===== config.mk =====
export PLATFORM = ihp-sg13g2
export DESIGN_NAME = sail_read_line
export DESIGN_NICKNAME = d
export VERILOG_FILES = /design/src/rtl/sail_read_line.sv
export SDC_FILE = /design/constraint.sdc
export NUM_CORES = 1
export LEC_CHECK = 0
export ABC_AREA = 1
export BUFFER_PORTS_ARGS = -buffer_cell sg13g2_buf_2
export CORE_ASPECT_RATIO = 2
export CORE_MARGIN = 25
export CORE_UTILIZATION = 55
export CTS_CLUSTER_DIAMETER = 120
export DETAILED_ROUTE_END_ITERATION = 16
export GPL_ROUTABILITY_DRIVEN = 0
export GPL_TIMING_DRIVEN = 0
export PLACE_DENSITY_LB_ADDON = 0.15
export SLEW_MARGIN = 30
export SYNTH_ARGS = -nofsm -noshare
export SYNTH_HDL_FRONTEND = slang
export SYNTH_SLANG_ARGS = --single-unit

===== constraint.sdc =====
create_clock -name clk -period 1.54 [get_ports clk]
set_input_delay 0.077 -clock clk [delete_from_list [all_inputs] [get_ports clk]]
set_output_delay 0.077 -clock clk [all_outputs]
set_load 0.01 [all_outputs]

===== src/rtl/sail_read_line.sv =====
// sail_read_line: assembles an incoming byte stream into lines for Sail line-read builtins.
//
// One line is buffered at a time. Bytes are accepted while collecting; a newline, reaching
// MAX_LEN stored bytes, or in_last completes the line, which is then held on out_line/out_len
// until the consumer takes it. The byte input is stalled while a completed line waits.
// After the final line (in_last) is delivered the block parks in a sticky EOF state.
//
// Build option:
//   SAIL_READ_LINE_CR_STRIP_EN - when defined, accepted 0x0D bytes are discarded
//                                (still honour in_last); otherwise 0x0D is stored.
//
// Ports:
//   clk, rst_n       clock, asynchronous active-low reset
//   in_valid/in_data/in_last/out_ready       byte input handshake
//   out_line_valid/in_line_ready             line output handshake
//   out_line, out_len                        line bytes (byte i at [8i+7:8i]) and length
//   out_truncated, out_line_eof              line ended on MAX_LEN / is the final line
//   out_eof, out_line_count                  sticky end-of-input, delivered-line counter
module sail_read_line #(
    parameter int unsigned MAX_LEN = 64,
    localparam int unsigned LEN_W = $clog2(MAX_LEN + 1)
) (
    input  logic                 clk,
    input  logic                 rst_n,
    input  logic                 in_valid,
    input  logic [7:0]           in_data,
    input  logic                 in_last,
    output logic                 out_ready,
    output logic                 out_line_valid,
    input  logic                 in_line_ready,
    output logic [MAX_LEN*8-1:0] out_line,
    output logic [LEN_W-1:0]     out_len,
    output logic                 out_truncated,
    output logic                 out_line_eof,
    output logic                 out_eof,
    output logic [15:0]          out_line_count
);

    typedef enum logic [1:0] {StCollect, StFull, StEof} state_e;

    state_e               r_state;
    logic [MAX_LEN*8-1:0] r_buf;
    logic [LEN_W-1:0]     r_len;
    logic                 r_trunc;
    logic                 r_eof_pending;
    logic [15:0]          r_count;

    logic             w_is_nl;
    logic             w_is_cr;
    logic             w_store;
    logic             w_hit_max;
    logic             w_complete;
    logic [LEN_W-1:0] w_len_inc;

    assign w_is_nl = (in_data == 8'h0A);
`ifdef SAIL_READ_LINE_CR_STRIP_EN
    assign w_is_cr = (in_data == 8'h0D);
`else
    assign w_is_cr = 1'b0;
`endif
    assign w_store    = !w_is_nl && !w_is_cr;
    assign w_len_inc  = r_len + 1'b1;
    assign w_hit_max  = w_store && (w_len_inc == LEN_W'(MAX_LEN));
    assign w_complete = w_is_nl || w_hit_max || in_last;

    always_ff @(posedge clk or negedge rst_n) begin
        if (!rst_n) begin
            r_state       <= StCollect;
            r_buf         <= '0;
            r_len         <= '0;
            r_trunc       <= 1'b0;
            r_eof_pending <= 1'b0;
            r_count       <= '0;
        end else begin
            unique case (r_state)
                StCollect: begin
                    if (in_valid) begin
                        if (w_store) begin
                            r_buf[int'(r_len)*8 +: 8] <= in_data;
                            r_len                     <= w_len_inc;
                        end
                        if (w_complete) begin
                            r_state       <= StFull;
                            r_trunc       <= w_hit_max;
                            r_eof_pending <= in_last;
                        end
                    end
                end
                StFull: begin
                    if (in_line_ready) begin
                        // Clearing here keeps bytes beyond out_len at zero for the next line.
                        r_buf   <= '0;
                        r_len   <= '0;
                        r_trunc <= 1'b0;
                        r_count <= r_count + 16'd1;
                        r_state <= r_eof_pending ? StEof : StCollect;
                    end
                end
                StEof: begin
                    r_state <= StEof;
                end
                default: begin
                    r_state <= StCollect;
                end
            endcase
        end
    end

    // Gated by rst_n so the byte input is not advertised while reset is held.
    assign out_ready      = rst_n && (r_state == StCollect);
    assign out_line_valid = (r_state == StFull);
    assign out_line       = r_buf;
    assign out_len        = r_len;
    assign out_truncated  = r_trunc;
    assign out_line_eof   = (r_state == StFull) && r_eof_pending;
    assign out_eof        = (r_state == StEof);
    assign out_line_count = r_count;

endmodule


==> results of run 1 <==
[synthesized netlist by cell type]
cell	count	area, sq um
a21o_1	3	38.1
a21oi_1	19	172
a21oi_2	9	131
and2_1	1	9.07
buf_1	52	377
buf_16	4	181
buf_2	119	1080
buf_4	23	334
buf_8	42	991
dfrbpq_1	539	26400
inv_1	148	806
inv_2	38	276
inv_4	5	54.4
nand2_1	600	4350
nand2_2	9	98.0
nand2b_1	6	54.4
nand3_1	44	399
nand4_1	194	2110
nor2_1	66	479
nor2_2	10	109
nor2b_1	7	63.5
nor2b_2	1	12.7
nor3_1	26	236
nor3_2	4	65.3
nor4_1	27	294
o21ai_1	530	4810
xnor2_1	6	87.1
xor2_1	4	58.1
[routing by layer]
| layer | routed length [um] | vias up | global-route usage, % |
|---|---|---|---|
| Metal5 | 478 | - | 0 |
| Metal4 | 22300 | 93 | 3.99 |
| Metal3 | 67900 | 1942 | 26.1 |
| Metal2 | 74200 | 12800 | 42.1 |
| Metal1 | - | 11100 | - |
[critical path, stage by stage (launching register included)]
cell and delay [ps]:
dfrbpq_2 230, nor3_2 160, nand2_2 110, buf_1 110, nand2_2 40, nand2_2 70, buf_8 100, buf_16 80
buf_1 100, o21ai_1 140, nand2_2 130, nor2_2 180, buf_1 130, nand2_1 60, o21ai_1 80
[what timing repair did]
item                                   4_1_cts  5_1_grt
pin swaps                                  170      202
gates resized for setup                    742      369
setup endpoints to repair                  521      523
setup buffers                              108      145
hold buffers                                10        0
endpoints found under the hold margin       12        0
[flip-flops by register name (all words and copies together), names as in the netlist]
name	count
out_line	512
out_line_count	16
out_len	7
r_state	2
out_truncated	1
r_eof_pending	1
[power by group]
| part | internal [mW] | switching (mW) |
|---|---|---|
| clock network | 9.23 | 4.53 |
| logic | 14.1 | 13.8 |
| registers | 21.4 | 0.842 |
| total | 44.8 | 19.2 |
[cell type report]
class                   instances  share of cell area [%]
repair buffers               1015                    19.1
inverters                     191                    2.10
plain buffers                 227                    7.79
clock buffers                  98                    6.87
flip-flops and latches        539                    40.8
multi-input cells            1566                    23.2
[final timing paths]
kind | slack, ps | from | to
max | -320 | out_len[2] | out_line[138]
min | 50 | in_valid | r_state[0]
max reg2reg | -320 | out_len[2] | out_line[138]
min reg2reg | 280 | out_line[172] | out_line[172]
max in group asynchronous | 190 | rst_n | out_line[141]
min in group asynchronous | 380 | rst_n | out_line[30]
[cell families after synthesis]
logic type	count (synthesis)	synth area share, %
xor+xnor	10	0.329
compound gates	561	11.7
simple gates	995	18.8
buf+inv	431	9.30
flops	539	59.9
==> metrics, run 1 <==
status=complete, but fails checks; failing checks=max-fanout violations, negative setup slack; worst hold slack=51.6 ps; design area=64700 sq um; Power Dens Cells=989 nW/um^2; fmax=0.538 GHz; Final Hold Fails=0; worst-path fanout max=7; syn nets=2549; Synth cell types=28; # DRC=0; fin util=81.6%; Hold Path Stages=4; final WL=165000 um; post-place setup slack=-1260 ps; worst skew pair latency=330 ps; die width=250 um; Clock Skews=17.9 ps; die area=113000 sq um; post-layout minimum cycle time=1860 ps; TritonRoute pass-1 iters=5; most frequent cells in the layout=buf_2 (630), dfrbpq_1 (534), o21ai_1 (530); first-pass GRT wire length=215000 um; IO buf count=552; max-cap viol count=0; final net count=3638; max-fanout violation count=1; # clock sinks=539; Congestion Overflow GR=0; Hold/Removal Path Class=in2reg; root buffer cell=buf_16; Critical Path RT=1720 ps; Global Route Usage Sum=17.6%; antenna violations before repair=0; area of the mapped netlist=44100 sq um; maximum number of pins on one net before global-route repair=17; HPWL after detailed placement=120000 um; Vias=25900; vias in the first global route=24000; Setup-failing EPs final=510; # Taps=0; n_diodes=0; post-synthesis average cell area=17.4 sq um; I/O pins=553; CP startpoint kind=flop; number of H-tree levels=4; CTS tree=done; CP Capture Type=flop; proportion of layout cells with a drive suffix above 1=42.0%; area grow syn2layout=46.7%; critical path arrival=2040 ps; max_slew headroom=86.5%; worst-margin pin slew=339 ps; footprint of the multi-input gates=15000 sq um; Wirelength per Cell=45.4 um; Filler Cells Inserted=2648; clk slew on worst S/H paths=30 ps; Reg area=26400 sq um; worst reg-to-reg path cell count=14; ANT nets after route=0; Via density=7.13; Pleak=1630 nW; Cell Area, Placed=50700 sq um; Rows=105; Clock Path Buffers=3; Syn. warnings=1; fin. max-slew vios=0; most common cell after layout, fill and taps aside=buf_2; final worst slack=-320 ps; setup TNS=-91560 ps; Setup Crit Path Kind=reg2reg; Core Footprint=79300 sq um; initial core utilization=55.6%; final worst-path cycle share=121%; Post-Syn Instances=2536; worst ir drop on vdd=40400 uV; Non-Filler Instances=3636; register area share after synthesis=59.9%; overall die height=450 um; Num CTS Buffers=85; RSZ-0062 raised after global routing=yes; total power=64.0 mW; placed cells=3308; Synth Register Bits=539; initial DRC count=2544
Note: power is estimated with default switching activity, not from simulation.
==> inputs of run 2 (changes only) <==
--- a/config.mk
+++ b/config.mk
@@ -9,5 +9,7 @@
 export BUFFER_PORTS_ARGS = -buffer_cell sg13g2_buf_2
+export CELL_PAD_IN_SITES_DETAIL_PLACEMENT = 0
+export CELL_PAD_IN_SITES_GLOBAL_PLACEMENT = 1
 export CORE_ASPECT_RATIO = 2
 export CORE_MARGIN = 25
-export CORE_UTILIZATION = 55
+export CORE_UTILIZATION = 44
 export CTS_CLUSTER_DIAMETER = 120
--- a/constraint.sdc
+++ b/constraint.sdc
@@ -3,2 +3,2 @@
 set_output_delay 0.077 -clock clk [all_outputs]
-set_load 0.01 [all_outputs]
+set_load 0.1 [all_outputs]
==> run 2 against run 1 <==
Compared with the run above: the flow still finishes with violations (max-fanout violations, negative setup slack); clock power hardly changed; sequential power hardly changed; core utilization is 17 points lower; sequential share of layout area is 0.41 points higher; clock skew is 4.9 ps lower; maximum frequency is 4.6% higher; via count is 5.1% lower; power is 6.5% higher; non-clock buffer count is 11 lower; design area is 0.96% lower.
==> metrics, run 2 (synthesized netlist as in run 1, its figures left out) <==
worst-margin pin slew=318 ps (was 339 ps); Clock Skews=13.0 ps (was 17.9 ps); CP dominant cell by count=nor2_2 (was nand2_2); Num CTS Buffers=85 (unchanged); Net Switching=24.5 mW (was 19.2 mW); clk slew on worst S/H paths=30 ps (about the same); Hold/Removal Path Class=in2reg (unchanged); fmax=0.562 GHz (was 0.538 GHz); Int Pwr=43.7 mW (was 44.8 mW); RSZ-0062 raised after global routing=yes (unchanged); I/O pins=553 (unchanged); reg-to-reg setup timing slack=-240 ps (was -320 ps); CP startpoint kind=flop (unchanged); Critical Path End=out_line[327] (was out_line[138]); Reg-to-Reg Start=out_len[2] (unchanged); fin. max-slew vios=0 (unchanged); Core Footprint=99600 sq um (was 79300 sq um); Wirelength per Cell=45.3 um (was 45.4 um); Clock power frac=20.2% (was 21.5%); RR Endpoint=out_line[327] (was out_line[138]); max-cap viol count=0 (unchanged); CTS tree=done (unchanged); logic gate share of total power=47.2% (was 43.7%); Rows=118 (was 105); crit-path leading delay family=simple AND/OR/NAND/NOR gates (unchanged); number of H-tree levels=4 (unchanged); switch share=35.9% (was 30.0%); post-place setup slack=-1400 ps (was -1260 ps); initial core utilization=44.3% (was 55.6%); # clock sinks=539 (unchanged); first-pass GRT wire length=219000 um (was 215000 um); Setup Crit Path Kind=reg2reg (unchanged); # Taps=0 (unchanged); Filler Cells Inserted=4861 (was 2648); CP Capture Type=flop (unchanged); placed cells=3306 (was 3308); failing checks=max-fanout violations, negative setup slack (unchanged); Pleak=2790 nW (was 1630 nW); sequential power share=32.6% (was 34.8%); vias in the first global route=23600 (was 24000); worst reg-to-reg path cell count=15 (was 14); most frequent cells in the layout=buf_2 (619), o21ai_1 (530), dfrbpq_1 (528) (was buf_2 (630), dfrbpq_1 (534), o21ai_1 (530)); Crit. path cell count=15 (was 14); IO buf count=552 (unchanged); Congestion Overflow GR=0 (unchanged); max-fanout violation count=1 (unchanged); slowest cell on the critical path=dfrbpq_2 (unchanged); max reg flops=512 (unchanged); Setup-failing EPs final=521 (was 510); Clock Path Buffers=3 (unchanged); ANT nets after route=0 (unchanged); Non-Filler Instances=3625 (was 3636); post-layout minimum cycle time=1780 ps (was 1860 ps); critical path launch point=out_len[2] (unchanged); worst ir drop on vdd=37100 uV (was 40400 uV); die area=136000 sq um (was 113000 sq um); Cell Area, Placed=50800 sq um (was 50700 sq um); final worst-path cycle share=115% (was 121%); final WL=164000 um (was 165000 um); # DRC=0 (unchanged); final worst slack=-238 ps (was -320 ps); setup TNS=-62450 ps (was -91560 ps); critical path arrival=1980 ps (was 2040 ps); design area=64100 sq um (was 64700 sq um); max_slew headroom=87.3% (was 86.5%); Via density=6.79 (was 7.13); overall die height=498 um (was 450 um); final net count=3627 (was 3638); area grow syn2layout=45.3% (was 46.7%); Final Hold Fails=0 (unchanged); worst-path fanout max=6 (was 7); most common cell after layout, fill and taps aside=buf_2 (unchanged); Global Route Usage Sum=14.9% (was 17.6%); Power Dens Cells=1060 nW/um^2 (was 989 nW/um^2); proportion of layout cells with a drive suffix above 1=43.4% (was 42.0%); antenna violations before repair=1 (was 0); status=complete, but fails checks (unchanged); HP Start=in_valid (unchanged); maximum number of pins on one net before global-route repair=17 (unchanged); Buf+Inv Stages, Crit Path=6 (was 5); die width=274 um (was 250 um); worst skew pair latency=340 ps (was 330 ps); CP max stage delay=220 ps (was 230 ps); TritonRoute pass-1 iters=5 (unchanged); root buffer cell=buf_16 (unchanged); Vias=24600 (was 25900); CP Cell Sequence=nor3_2, nand2_2, nor2_2, nand2_2, o21ai_1, buf_2, buf_2, nor2_2, buf_8, buf_16, nor2_2, buf_8, buf_16, nand4_1, o21ai_1 (was nor3_2, nand2_2, buf_1, nand2_2, nand2_2, buf_8, buf_16, buf_1, o21ai_1, nand2_2, nor2_2, buf_1, nand2_1, o21ai_1); HPWL after detailed placement=128000 um (was 120000 um); Critical Path RT=1740 ps (was 1720 ps); n_diodes=0 (unchanged); initial DRC count=2102 (was 2544)
## run 2: cell types whose count changed in the layout (fill, tap and decap cells not counted), moves of 5 or more
cell      delta
inv_2       +11
buf_8       +16
nor4_2       +7
buf_16      -28
nor4_1       -7
nand2_2     +36
dfrbpq_2     +6
buf_2       -11
buf_1        +5
inv_1       -10
buf_4        +7
nand2_1     -36
dfrbpq_1     -6
## run 2: how the worst min path moves through the flow
| stage | end | slack, ps | cells after the start |
|---|---|---|---|
| after global placement | r_state[0] | 250 | 2 |
| after detailed placement | r_state[0] | 260 | 2 |
| after floorplan | r_state[0] | 160 | 1 |
| after global routing | r_state[0] | 60 | 4 |
| after CTS | r_state[0] | 20 | 4 |
| final | r_state[0] | 100 | 4 |
## run 2: per-layer routing
metal	track usage [%]	up-vias	wire, um
Metal1	-	11100	-
Metal2	36.2	12100	80600
Metal3	22.5	1269	69200
Metal4	2.57	50	13900
Metal5	0	-	265
## run 2: area by class of cell
type / count / area, sq um / share of cell area (%)
buffer: 226 / 4780 / 7.46
clock buffer: 98 / 4450 / 6.94
inverter: 191 / 1360 / 2.12
multi-input combinational: 1566 / 15300 / 23.8
sequential: 539 / 26400 / 41.3
timing repair buffer: 1005 / 11800 / 18.4
## run 2: power groups by stage
stage               Combinational, mW  Clock (mW)  Sequential [mW]
floorplan                        6.83           0             27.8
global placement                 19.1           0             22.6
detailed placement               20.9           0             22.2
CTS                              25.9        13.8             22.1
global route                     33.3        14.3             22.3
finish                           32.2        13.8             22.2
## run 2: timing repair
item | in CTS | in global routing
setup endpoints to repair | 527 | 523
endpoints found under the hold margin | 10 | 0
hold buffers | 10 | 0
gates resized for setup | 458 | 643
setup buffers | 85 | 150
pin swaps | 83 | 219
## run 2: worst reg2reg max path, delay by kind of cell, from the launching register on
kind	cells	stage delay, ps
AOI/OAI and AO/OA	2	190
DFF	1	220
and+or+nand+nor	7	670
buffers and inverters	6	570
## run 2: metrics by stage
stage	hold WS (ps)	util (%)	total power, mW
floorplan	160	-	34.7
global placement	250	49.4	41.7
detailed placement	258	51.0	43.2
CTS	19.5	59.2	61.7
global route	55.1	64.3	69.8
finish	103	64.3	68.1
